### src/rtl/median_window_ctrl.sv
// -----------------------------------------------------------------------------
// median_window_ctrl
//
// Streaming front end for an external 9-input median sorter. Raster pixels are
// written into two line buffers while a 3x3 window slides across the image.
// The window is presented on w0..w8. The sorter's combinational result comes
// back on median_in and is registered into a valid/ready output stage. Only
// interior pixels are emitted, (IMG_H-2)*(IMG_W-2) per frame, and out_last
// marks the final one.
//
// Optional build macro: MEDIAN_BYPASS_EN
//   Adds a 'bypass' input. When bypass is high, the output stage captures the
//   window centre (w4) instead of median_in. bypass is sampled when the window
//   moves into the output stage.
//
// Ports
//   clk, rst_n           clock (rising edge), asynchronous active-low reset
//   in_pix/in_valid      raster-order input pixel stream
//   in_ready             pixel accepted when in_valid && in_ready
//   w0..w8               window to median9: w0..w2 row r-2, w3..w5 row r-1,
//                        w6..w8 row r, left to right (w4 is the centre)
//   median_in            median9 result, combinational from w0..w8
//   out_pix/out_valid    filtered pixel stream
//   out_ready            sink accepts out_pix
//   out_last             out_pix is the last filtered pixel of the frame
//   busy                 a frame is in progress
//   bypass               (MEDIAN_BYPASS_EN only) pass the centre pixel through
// -----------------------------------------------------------------------------
module median_window_ctrl #(
    parameter int IMG_W = 64,
    parameter int IMG_H = 64
) (
    input  logic       clk,
    input  logic       rst_n,
    input  logic [7:0] in_pix,
    input  logic       in_valid,
    output logic       in_ready,
    output logic [7:0] w0,
    output logic [7:0] w1,
    output logic [7:0] w2,
    output logic [7:0] w3,
    output logic [7:0] w4,
    output logic [7:0] w5,
    output logic [7:0] w6,
    output logic [7:0] w7,
    output logic [7:0] w8,
    input  logic [7:0] median_in,
`ifdef MEDIAN_BYPASS_EN
    input  logic       bypass,
`endif
    output logic [7:0] out_pix,
    output logic       out_valid,
    input  logic       out_ready,
    output logic       out_last,
    output logic       busy
);
    localparam int DATA_W = 8;
    localparam int CW = $clog2(IMG_W);
    localparam int RW = $clog2(IMG_H);
    localparam logic [CW-1:0] COL_LAST = CW'(IMG_W - 1);
    localparam logic [RW-1:0] ROW_LAST = RW'(IMG_H - 1);

    localparam logic [1:0] IDLE  = 2'd0;
    localparam logic [1:0] RUN   = 2'd1;
    localparam logic [1:0] DRAIN = 2'd2;

    logic [1:0]        state;
    logic [CW-1:0]     col;
    logic [RW-1:0]     row;
    logic [DATA_W-1:0] lb0 [IMG_W];   // line r-1
    logic [DATA_W-1:0] lb1 [IMG_W];   // line r-2
    logic [DATA_W-1:0] win_p1 [9];
    logic              vld_p1;
    logic              last_p1;
    logic              s2_free;
    logic              s1_move;
    logic              in_acc;
    logic              out_acc;
    logic              at_end;
    logic [DATA_W-1:0] s2_pix;

    assign s2_free  = !out_valid || out_ready;
    assign s1_move  = vld_p1 && s2_free;
    assign in_ready = (state == IDLE || state == RUN) && (!vld_p1 || s2_free);
    assign in_acc   = in_valid && in_ready;
    assign out_acc  = out_valid && out_ready;
    assign at_end   = (row == ROW_LAST) && (col == COL_LAST);
    assign busy     = (state != IDLE);

    assign w0 = win_p1[0];
    assign w1 = win_p1[1];
    assign w2 = win_p1[2];
    assign w3 = win_p1[3];
    assign w4 = win_p1[4];
    assign w5 = win_p1[5];
    assign w6 = win_p1[6];
    assign w7 = win_p1[7];
    assign w8 = win_p1[8];

`ifdef MEDIAN_BYPASS_EN
    assign s2_pix = bypass ? win_p1[4] : median_in;
`else
    assign s2_pix = median_in;
`endif

    // Raster position and frame state machine
    always_ff @(posedge clk or negedge rst_n) begin
        if (!rst_n) begin
            state <= IDLE;
            col   <= '0;
            row   <= '0;
        end else begin
            if (in_acc) begin
                if (col == COL_LAST) begin
                    col <= '0;
                    row <= (row == ROW_LAST) ? '0 : row + 1'b1;
                end else begin
                    col <= col + 1'b1;
                end
            end
            case (state)
                IDLE:    if (in_acc) state <= RUN;
                RUN:     if (in_acc && at_end) state <= DRAIN;
                DRAIN:   if (out_acc && out_last) state <= IDLE;
                default: state <= IDLE;
            endcase
        end
    end

    // Line buffers: pure storage, contents are irrelevant after reset
    always_ff @(posedge clk) begin
        if (in_acc) begin
            lb1[col] <= lb0[col];
            lb0[col] <= in_pix;
        end
    end

    // ---- S1: window registers ----
    // The window only shifts on an input accept, and an accept with a full
    // window requires the output stage to be free, so a valid window is never
    // overwritten before it has moved on.
    always_ff @(posedge clk or negedge rst_n) begin
        if (!rst_n) begin
            for (int i = 0; i < 9; i++) win_p1[i] <= '0;
            vld_p1  <= 1'b0;
            last_p1 <= 1'b0;
        end else if (in_acc) begin
            win_p1[0] <= win_p1[1];
            win_p1[1] <= win_p1[2];
            win_p1[2] <= lb1[col];
            win_p1[3] <= win_p1[4];
            win_p1[4] <= win_p1[5];
            win_p1[5] <= lb0[col];
            win_p1[6] <= win_p1[7];
            win_p1[7] <= win_p1[8];
            win_p1[8] <= in_pix;
            vld_p1    <= (row >= RW'(2)) && (col >= CW'(2));
            // Bottom-right pixel of the frame puts the centre at (IMG_H-2, IMG_W-2)
            last_p1   <= at_end;
        end else if (s1_move) begin
            vld_p1 <= 1'b0;
        end
    end

    // ---- S2: output register ----
    always_ff @(posedge clk or negedge rst_n) begin
        if (!rst_n) begin
            out_pix   <= '0;
            out_valid <= 1'b0;
            out_last  <= 1'b0;
        end else if (s1_move) begin
            out_pix   <= s2_pix;
            out_valid <= 1'b1;
            out_last  <= last_p1;
        end else if (s2_free) begin
            out_valid <= 1'b0;
            out_last  <= 1'b0;
        end
    end

endmodule

### config.mk
export PLATFORM = asap7
export DESIGN_NAME = median_window_ctrl
export DESIGN_NICKNAME = d
export VERILOG_FILES = /design/src/rtl/median_window_ctrl.sv
export SDC_FILE = /design/constraint.sdc
export NUM_CORES = 1
export LEC_CHECK = 0
export BUFFER_PORTS_ARGS = -buffer_cell BUFx2_ASAP7_75t_R
export CAP_MARGIN = 20
export CORE_MARGIN = 3
export CORE_UTILIZATION = 40
export CORNER = WC
export CTS_CLUSTER_SIZE = 25
export DETAILED_ROUTE_END_ITERATION = 10
export PLACE_DENSITY = 0.59
export SLEW_MARGIN = 10
export SYNTH_ARGS = -nofsm -noshare
export SYNTH_HDL_FRONTEND = slang
export SYNTH_SLANG_ARGS = --single-unit
### constraint.sdc
# times in ps, capacitances in fF
create_clock -name clk -period 700 [get_ports clk]
set_input_delay 70 -clock clk [delete_from_list [all_inputs] [get_ports clk]]
set_output_delay 70 -clock clk [all_outputs]
set_load 3 [all_outputs]
==> results of run 1 <==
-- through the flow --
stage               TNS, ps  power, W  hold WS (ps)  instance area, um2  util [%]
floorplan                 0  0.006019         41.75               764.5         -
global placement     -22.08  0.006600         84.07               766.5     40.77
detailed placement   -40.21  0.006613         83.69               766.5     40.77
CTS                       0  0.008031         3.892               805.4     42.83
global route         -31.20  0.008303         9.975               806.8     42.91
finish                    0  0.008051         19.24               806.8     42.91
-- where the power goes --
part | switching [W] | total [W] | leakage, nW | internal, W
clock network | 0.000542 | 0.00144 | 803 | 0.000894
registers | 0.000366 | 0.00298 | 3480 | 0.00261
logic | 0.00183 | 0.00363 | 5520 | 0.00179
total | 0.00274 | 0.00805 | 9800 | 0.00530
-- critical path: stages (launching register included) --
cell and delay [ps]:
DFFASRHQNx1 99, BUFx8 79, BUFx10 105, NAND2x1 24
OA211x2 55, OR3x1 44, OA211x2 56, OA21x2 48
OR4x1 70, OA21x2 34
-- layout by cell type, fill, tap and decap left out, types with 4 or more instances in the layout --
master	netlist	routed
XNOR2x2	5	5
AO32x1	5	5
AND2x2	341	340
AOI22x1	4	4
OAI21x1	36	36
AO21x1	881	881
INVx1	465	462
DFFASRHQNx1	98	98
OR2x2	58	58
BUFx3	101	78
BUFx16f	0	9
BUFx2	407	256
INVx3	1	7
BUFx8	0	4
AND3x1	127	127
BUFx10	0	15
BUFx24	0	65
OA21x2	409	409
TIEHIx1	1	98
NAND2x1	722	722
AO22x1	39	39
BUFx5	0	16
XOR2x2	4	4
OA211x2	424	424
DFFHQNx1	1024	1024
OR4x1	30	30
BUFx12f	5	4
OA33x2	26	26
OR3x1	186	186
BUFx6f	19	56
BUFx4f	13	11
AO33x2	18	18
NOR2x1	501	499
-- layout make-up --
type / count / area (um2)
inverters: 467 / 20.62
repair buffers: 411 / 37.59
multi-input cells: 3823 / 360.1
fillers: 9076 / 1073
flip-flops and latches: 1122 / 335.7
well taps: 401 / 11.69
tie cells: 98 / 4.287
clock buffers: 105 / 35.55
clock inverters: 12 / 1.268
-- per-layer routing --
layer | track usage (%) | share of wire [%] | wire length (um)
M3 | 17.90 | 47 | 9103
M5 | 1.029 | 1.3 | 259
M4 | 2.177 | 9.6 | 1856
M2 | 22.51 | 42 | 8122
M7 | 0 | 0 | 0
M6 | 0 | 0 | 0
-- synth_stat cells --
| cell type | n |
|---|---|
| NOR2x1 | 501 |
| NAND2x1 | 722 |
| AO33x2 | 18 |
| OA211x2 | 424 |
| BUFx4f | 13 |
| OR3x1 | 186 |
| OA21x2 | 409 |
| AOI22x1 | 4 |
| OR2x2 | 58 |
| TIEHIx1 | 1 |
| INVx3 | 1 |
| AOI21x1 | 3 |
| INVx1 | 465 |
| AND5x1 | 1 |
| AND2x2 | 341 |
| OAI21x1 | 36 |
| XOR2x2 | 4 |
| XNOR2x2 | 5 |
| AND3x2 | 1 |
| AND3x1 | 127 |
| OA33x2 | 26 |
| INVx2 | 1 |
| AO22x1 | 39 |
| BUFx3 | 101 |
| AO32x1 | 5 |
| BUFx12f | 5 |
| DFFHQNx1 | 1024 |
| OA22x2 | 1 |
| DFFASRHQNx1 | 98 |
| BUFx6f | 19 |
| OA31x2 | 1 |
| BUFx2 | 407 |
| OR4x1 | 30 |
| AO21x1 | 881 |
-- repair_timing --
item | 4_1_cts | 5_1_grt
endpoints found under the setup margin | 41 | 240
setup buffers | 1 | 3
hold buffers | 24 | 0
hold endpoints to repair | 71 | 0
gates cloned | 0 | 1
gates resized for setup | 8 | 28
-- flip-flops by register name, indices dropped and copies added, names as in the netlist --
signal     count
col            6
last_p1        1
lb0          512
lb1          512
out_last       1
out_pix        8
out_valid      1
row            6
state          2
vld_p1         1
w0             8
w1             8
w2             8
w3             8
w4             8
w5             8
w6             8
w7             8
w8             8
-- cells by family after synthesis --
| group | after synthesis |
|---|---|
| AO/OA/AOI/OAI | 1847 |
| other | 1 |
| AND/OR/NAND/NOR | 1967 |
| flip-flops | 1122 |
| XOR/XNOR | 9 |
| buffers and inverters | 1012 |
-- path summary, 6_finish.rpt --
path	start	endpoint	slack [ps]	depth (start not counted)
max	col[0]$_DFFE_PN0P_	w2[4]$_DFFE_PN0P_	4	9
min	in_pix[2]	lb0[27][2]$_DFFE_PP_	19	2
max reg2reg	col[0]$_DFFE_PN0P_	w2[4]$_DFFE_PN0P_	4	9
min reg2reg	last_p1$_DFFE_PN0P_	last_p1$_DFFE_PN0P_	83	1
max in group asynchronous	rst_n	row[0]$_DFFE_PN0P_	502	4
min in group asynchronous	rst_n	w1[4]$_DFFE_PN0P_	20	3
==> run_results.csv, run 1 <==
group,metric,value,unit
sta,final.min_clock_period,695.5,ps
detailed_routing,drt-pass1-iter-count,5,
yosys,synthesis.yosys.warnings,1,
placement,gp_congestion,0.5767,
detailed_routing,routedWlPerCell,3.004,um
yosys,yosysTopAreaCell,"DFFHQNx1",
yosys,synth-compound-area-share,24.45,%
min_path,hold_crit_class,"input pin to flop",
detailed_routing,wl,19340,um
yosys,simple_logic_cell_fraction_of_the_synthesized_area,22.70,%
critical_path,timing.critical_path.required,812,ps
run,max_cap_viol_count,0,
global_route,grt_remaining_overflow,0,
sta,fin_ws,4.481,ps
clock_network,cts.clk_slew.worst_paths,23,ps
sta,final-hold-violation-count,0,
clock_network,cts-root-to-sink-buffers,3,
yosys,syn-cell-area,760.2,um2
die,placementRows,160,
yosys,mean_instance_size_in_the_synthesized_netlist,0.1276,um2
clock_network,tritoncts_clock_tree,"done",
clock_network,htree_levels,3,
die,die_y,49.60,um
critical_path,timing.critical_path.arrival,807,ps
global_route,grt_pass1_vias,43840,
sta,timing.final.crit_share,99.36,%
yosys,synth_comb_area_leader,"compound AO/OA/AOI/OAI gates",
layout,cell_count_final_fillers_out,6439,
global_route,grt_start_max_net_pins,91,
yosys,postSynthCellCount,5958,
die,die_width,49.60,um
yosys,synth_top_cell_area_share,39.28,%
die,initial_core_util,40.43,%
detailed_routing,detail_route.iter0.violations,1025,
placement,dp_worst_setup_slack,-7.062,ps
critical_path,timing.critical_path.from_type,"flop",
power_and_ir_drop,p_per_area,9978,mW/mm2
clock_network,tritoncts_num_sinks,1122,
yosys,synth_seq_cells,1122,
layout,diodes,0,
die,core,0.001880,mm2
critical_path,worstPathMaxFanout,72,
clock_network,cts_inserted_buffers,66,
detailed_routing,drcViolationCount,0,
detailed_routing,antenna_violating_nets_post_route,0,
die,i_o_pin_count,104,
die,fp.dieArea,0.002460,mm2
power_and_ir_drop,power.leakage,9803,nW
sta,report.final.setup_viol,0,
clock_network,clk_root_buffer_cell,"BUFx16f",
yosys,yosysUniqueCellTypes,34,
sta,slew-limit-headroom,16.79,%
layout,fin_nets,6009,
yosys,synth_sequential_area_ratio,44.16,%
detailed_routing,drt-vias-per-instance,8.098,
placement,dp_hpwl,12660,um
critical_path,worst_setup_path_end_kind,"flop",
placement,io_buffers,103,
clock_network,clk-insertion-delay-late,131,ps
sta,finalMaxSlewViolations,0,
sta,timing_worst_slew_pin_value,266.3,ps
yosys,synth_xor_xnor_area_share,0.1899,%
layout,syn2layout_area_growth,6.124,%
yosys,post_synth_fa_ha_maj_area_fraction,0,%
sta,worst_clock_skew,13.87,ps
sta,maxClockFrequency,1438,MHz
global_route,globalRouteTotalUtil,8.999,%
detailed_routing,total_vias_in_the_final_route,52150,
global_route,global_route_wire_length_before_repair,27700,um
placement,placedCellCount,6293,
critical_path,path_class,"flop to flop",
power_and_ir_drop,ir_worst_vdd,4.665,mV
outcome,status,"finished clean",
layout,final_layout_size_suffix_gt1_share,30.19,%
yosys,synth.top_cells.by_area,"DFFHQNx1, AO21x1, NAND2x1, OA211x2, NOR2x1",
Note: power is estimated with default switching activity, not from simulation.
==> run 2: changes to the inputs <==
- RECOVER_POWER: default -> 25
==> run_results.csv, run 2 (synthesized netlist as in run 1, its figures left out) <==
group,metric,value,unit
outcome,status,"finished, violations left",
outcome,violations_in_the_final_reports,"max-slew violations",
layout,num-fill-cells,9080,
detailed_routing,drt-pass1-iter-count,5,
die,die_y,49.60,um
placement,dp_worst_setup_slack,-7.062,ps
layout,area.sequential,335.7,um2
placement,gp_congestion,0.5767,
sta,timing_worst_slew_pin_value,372.2,ps
global_route,grt_pass1_vias,43840,
detailed_routing,antenna_violating_nets_post_route,0,
sta,finalMaxSlewViolations,59,
layout,syn2layout_area_growth,6.099,%
layout,area_of_combinational_cells_with_multiple_inputs,360.1,um2
run,max_cap_viol_count,0,
sta,final.min_clock_period,695.1,ps
layout,diodes,0,
placement,io_buffers,103,
detailed_routing,total_vias_in_the_final_route,52250,
placement,dp_hpwl,12660,um
sta,report.final.setup_viol,0,
critical_path,timing.critical_path.arrival,811,ps
layout,final_common_cell,"DFFHQNx1",
global_route,grt_start_max_net_pins,91,
critical_path,worstPathMaxFanout,69,
global_route,globalRouteTotalUtil,8.999,%
global_route,global_route_wire_length_before_repair,27700,um
critical_path,critical_path.cell_chain,"BUFx6f > BUFx2 > BUFx6f > AND3x1 > BUFx5 > AND3x1 > BUFx3 > NOR2x1 > AO21x1",
layout,layout_top_registers,"lb0 x512, lb1 x512",
clock_network,clk_root_buffer_cell,"BUFx16f",
layout,fin_util,42.90,%
detailed_routing,detail_route.iter0.violations,1068,
clock_network,tritoncts_clock_tree,"done",
sta,slew-limit-headroom,-16.30,%
critical_path,timing.critical_path.required,816,ps
die,die_width,49.60,um
sta,timing.final.crit_share,99.30,%
critical_path,worst_setup_path_end_kind,"flop",
die,i_o_pin_count,104,
layout,final_layout_size_suffix_gt1_share,30.19,%
critical_path,path_class,"flop to flop",
clock_network,tritoncts_num_sinks,1122,
die,fp.dieArea,0.002460,mm2
clock_network,cts-root-to-sink-buffers,3,
power_and_ir_drop,ir_worst_vdd,4.667,mV
min_path,hold_crit_class,"input pin to flop",
sta,final-hold-violation-count,0,
die,placementRows,160,
clock_network,cts.clk_slew.worst_paths,23,ps
power_and_ir_drop,power.leakage,9798,nW
clock_network,clk-insertion-delay-late,131,ps
global_route,grt_remaining_overflow,0,
sta,worst_clock_skew,13.94,ps
sta,setup_total_negative_slack,0,ps
die,core,0.001880,mm2
critical_path,critical_path.max_stage_delay,99,ps
die,initial_core_util,40.43,%
critical_path,timing.critical_path.from_type,"flop",
detailed_routing,routedWlPerCell,3.005,um
clock_network,htree_levels,3,
layout,fin_nets,6009,
detailed_routing,drt-vias-per-instance,8.114,
sta,maxClockFrequency,1439,MHz
critical_path,critical_path.slowest_cell,"DFFASRHQNx1",
layout,final_cell_mix,"DFFHQNx1, AO21x1, NAND2x1",
detailed_routing,drcViolationCount,0,
sta,fin_ws,4.873,ps
power_and_ir_drop,p_per_area,9982,mW/mm2
detailed_routing,wl,19350,um
clock_network,cts_inserted_buffers,66,
## run 2: changes by cell type in the layout (fill, tap and decap cells not counted)
cell	previous run	this run
BUFx5	16	14
BUFx4	2	1
BUFx6f	56	55
BUFx2	256	260
## run 2: timing repair
action / 4_1_cts / 5_1_grt
resized for setup: 8 / 28
setup buffers: 1 / 3
setup endpoints to repair: 41 / 240
pin swaps: 0 / 0
endpoints found under the hold margin: 71 / 0
gates cloned: 0 / 1
hold buffers: 24 / 0
## run 2: cell type report
type,count,share of cell area [%]
multi-input combinational,3823,44.64
sequential,1122,41.62
timing repair buffer,411,4.636
clock buffer,105,4.407
inverter,467,2.556
tap,401,1.450
tie,98,0.5314
clock inverter,12,0.1573
## run 2: worst max-delay path: cells and delay by family, from the launching register on
kind            cells  cell delay, ps
buf+inv             5             290
simple gates        3             172
compound gates      1              36
flops               1              99
## run 2: path summary, 6_finish.rpt
kind	startpoint	endpoint	slack, ps	cells after the start
max	col[0]$_DFFE_PN0P_	lb0[2][3]$_DFFE_PP_	5	9
min	in_pix[2]	lb0[27][2]$_DFFE_PP_	19	2
max reg2reg	col[0]$_DFFE_PN0P_	lb0[2][3]$_DFFE_PP_	5	9
min reg2reg	last_p1$_DFFE_PN0P_	last_p1$_DFFE_PN0P_	83	1
max in group asynchronous	rst_n	row[0]$_DFFE_PN0P_	379	4
min in group asynchronous	rst_n	w1[4]$_DFFE_PN0P_	52	3
## run 2: power by group
part / total, W / internal (W) / switching (W)
Combinational: 0.00363 / 0.00180 / 0.00183
Sequential: 0.00298 / 0.00261 / 0.000366
Clock: 0.00144 / 0.000894 / 0.000540
## run 2: layer usage
layer	GRT usage, %	routed length [um]	vias to the layer above
M1	-	-	19710
M2	22.51	8115	29700
M3	17.90	9118	2685
M6	0	0	0
M5	1.029	256	0
M4	2.177	1858	153
M7	0	0	-
## run 2: through the flow
step	area, um2	hold slack (ps)	cells	power, W
5_1_grt	806.6	9.975	6439	0.008303
6_report	806.6	19.42	6439	0.008052
4_1_cts	805.4	3.892	6435	0.008031
3_5_place_dp	766.5	83.69	6293	0.006613
3_3_place_gp	766.5	84.07	6293	0.006600
2_1_floorplan	764.5	41.75	6055	0.006019
==> run 3: changes to the inputs <==
- PLACE_DENSITY: 0.59 -> 0.56
- SETUP_SLACK_MARGIN: default -> 10.0
==> run_results.csv, run 3 (synthesized netlist as in run 1, its figures left out) <==
group,metric,value,unit
layout,final_layout_size_suffix_gt1_share,29.94,%
sta,final.min_clock_period,693.9,ps
critical_path,cp_top_family,"compound AO/OA/AOI/OAI gates",
detailed_routing,antenna_violating_nets_post_route,0,
clock_network,cts_setup_buffers,0,
critical_path,cp_num_cells,10,
critical_path,worst_setup_path_end_kind,"flop",
sta,setup_total_negative_slack,0,ps
placement,dp_hpwl,12650,um
sta,finalMaxSlewViolations,100,
die,initial_core_util,40.43,%
die,i_o_pin_count,104,
layout,fin_util,42.68,%
critical_path,reg2reg_from,"col[0]$_DFFE_PN0P_",
detailed_routing,wl,19190,um
clock_network,clk-insertion-delay-late,132,ps
die,die_y,49.60,um
placement,placedCellCount,6279,
clock_network,htree_levels,3,
power_and_ir_drop,power.leakage,9683,nW
layout,num-fill-cells,9173,
detailed_routing,drt-pass1-iter-count,6,
outcome,violations_in_the_final_reports,"max-slew violations",
global_route,grt_pass1_vias,43570,
critical_path,timing.critical_path.required,816,ps
clock_network,tritoncts_clock_tree,"done",
sta,worst_clock_skew,16.01,ps
sta,slew-limit-headroom,-29.70,%
detailed_routing,detailroute.wirelength.m4,1547,um
critical_path,critical_path.slowest_cell,"DFFASRHQNx1",
critical_path,timing.critical_path.from_type,"flop",
clock_network,cts-root-to-sink-buffers,3,
power_and_ir_drop,total_power,0.007909,W
die,placementRows,160,
layout,diodes,0,
layout,cell_count_final_fillers_out,6420,
global_route,global_route_wire_length_before_repair,27540,um
run,max_cap_viol_count,0,
detailed_routing,m2_wirelength,8424,um
layout,fin_nets,5990,
outcome,status,"finished, violations left",
critical_path,worstPathMaxFanout,40,
critical_path,path_class,"flop to flop",
layout,syn2layout_area_growth,5.556,%
layout,final_common_cell,"DFFHQNx1",
sta,timing.final.crit_share,99.12,%
detailed_routing,drcViolationCount,0,
power_and_ir_drop,p_per_area,9855,mW/mm2
critical_path,reg_to_reg_critical_path_endpoint,"lb1[48][4]$_DFFE_PP_",
placement,gp_congestion,0.5795,
critical_path,reg2regPathDepth,10,
critical_path,critical_path.max_stage_delay,108,ps
sta,timing_worst_slew_pin_value,415.0,ps
clock_network,clk_root_buffer_cell,"BUFx16f",
critical_path,buffers_plus_inverters_on_the_worst_setup_path,4,
min_path,hold_crit_class,"input pin to flop",
critical_path,worstSetupEndpoint,"lb1[48][4]$_DFFE_PP_",
global_route,grt_remaining_overflow,0,
detailed_routing,detail_route.iter0.violations,1227,
critical_path,rrSetupSlack,6,ps
detailed_routing,routedWlPerCell,2.989,um
sta,maxClockFrequency,1441,MHz
clock_network,tritoncts_num_sinks,1122,
detailed_routing,total_vias_in_the_final_route,51930,
critical_path,timing.critical_path.arrival,810,ps
power_and_ir_drop,ir_worst_vdd,5.166,mV
detailed_routing,m3WireLength,8894,um
sta,report.final.setup_viol,0,
sta,rsz0062_at_grt,"true",
die,core,0.001880,mm2
global_route,globalRouteTotalUtil,8.908,%
placement,io_buffers,103,
detailed_routing,drt-vias-per-instance,8.089,
layout,layout_top_registers,"lb0 x512, lb1 x512",
clock_network,cts_inserted_buffers,67,
placement,post_dp_cell_area,764.4,um2
layout,layout.cell_area.non_filler,802.5,um2
die,die_width,49.60,um
critical_path,startpoint,"col[0]$_DFFE_PN0P_",
die,fp.dieArea,0.002460,mm2
critical_path,critical_path.cell_chain,"BUFx6f > BUFx6f > BUFx4f > OA211x2 > OR3x1 > OA21x2 > AO32x1 > OR4x1 > BUFx10 > OA21x2",
layout,final_cell_mix,"DFFHQNx1, AO21x1, NAND2x1",
global_route,grt_start_max_net_pins,78,
clock_network,cts.clk_slew.worst_paths,23,ps
sta,final-hold-violation-count,0,
[run 3: what timing repair did]
| action | CTS | global route |
|---|---|---|
| cloned | 0 | 1 |
| hold endpoints to repair | 66 | 0 |
| hold buffers | 22 | 0 |
| pin swaps | 0 | 1 |
| setup endpoints to repair | 1 | 215 |
[run 3: power by group]
group          switching, W  internal, W  total (W)
clock              0.000538     0.000876    0.00141
combinational       0.00177      0.00173    0.00351
sequential         0.000365      0.00262    0.00298
[run 3: through the flow]
stage	hold slack [ps]	setup slack, ps
2_1_floorplan	41.75	127.2
3_3_place_gp	84.16	18.04
3_5_place_dp	84.15	19.59
4_1_cts	0.6750	8.900
5_1_grt	10.98	2.120
6_report	21.84	6.137
[run 3: worst min path at each step]
stage | start | to | slack, ps | cells after the start
3_3_place_gp | last_p1$_DFFE_PN0P_ | last_p1$_DFFE_PN0P_ | 84 | 1
3_5_place_dp | last_p1$_DFFE_PN0P_ | last_p1$_DFFE_PN0P_ | 84 | 1
5_1_grt | in_pix[1] | lb0[51][1]$_DFFE_PP_ | 11 | 2
6_report | in_pix[1] | lb0[50][1]$_DFFE_PP_ | 22 | 2
4_1_cts | in_pix[1] | lb0[50][1]$_DFFE_PP_ | 0.7 | 2
2_1_floorplan | rst_n | col[0]$_DFFE_PN0P_ | 42 | 0
[run 3: cell type report]
class / count / area (um2) / area share (%)
Multi-Input combinational cell: 3823 / 359.9 / 44.85
Sequential cell: 1122 / 335.7 / 41.84
Tap cell: 401 / 11.69 / 1.457
Timing Repair Buffer: 391 / 34.19 / 4.261
Clock buffer: 108 / 35.11 / 4.375
Clock inverter: 10 / 0.8748 / 0.1090
Inverter: 467 / 20.65 / 2.573
Tie cell: 98 / 4.287 / 0.5342
[run 3: metal layers]
layer | up-vias | share of wire (%) | global-route usage [%]
M7 | - | 0 | 0
M6 | 0 | 0 | 0
M5 | 0 | 1.7 | 1.304
M4 | 216 | 8.1 | 1.591
M3 | 2487 | 46 | 17.29
M2 | 29560 | 44 | 23.07
M1 | 19670 | - | -
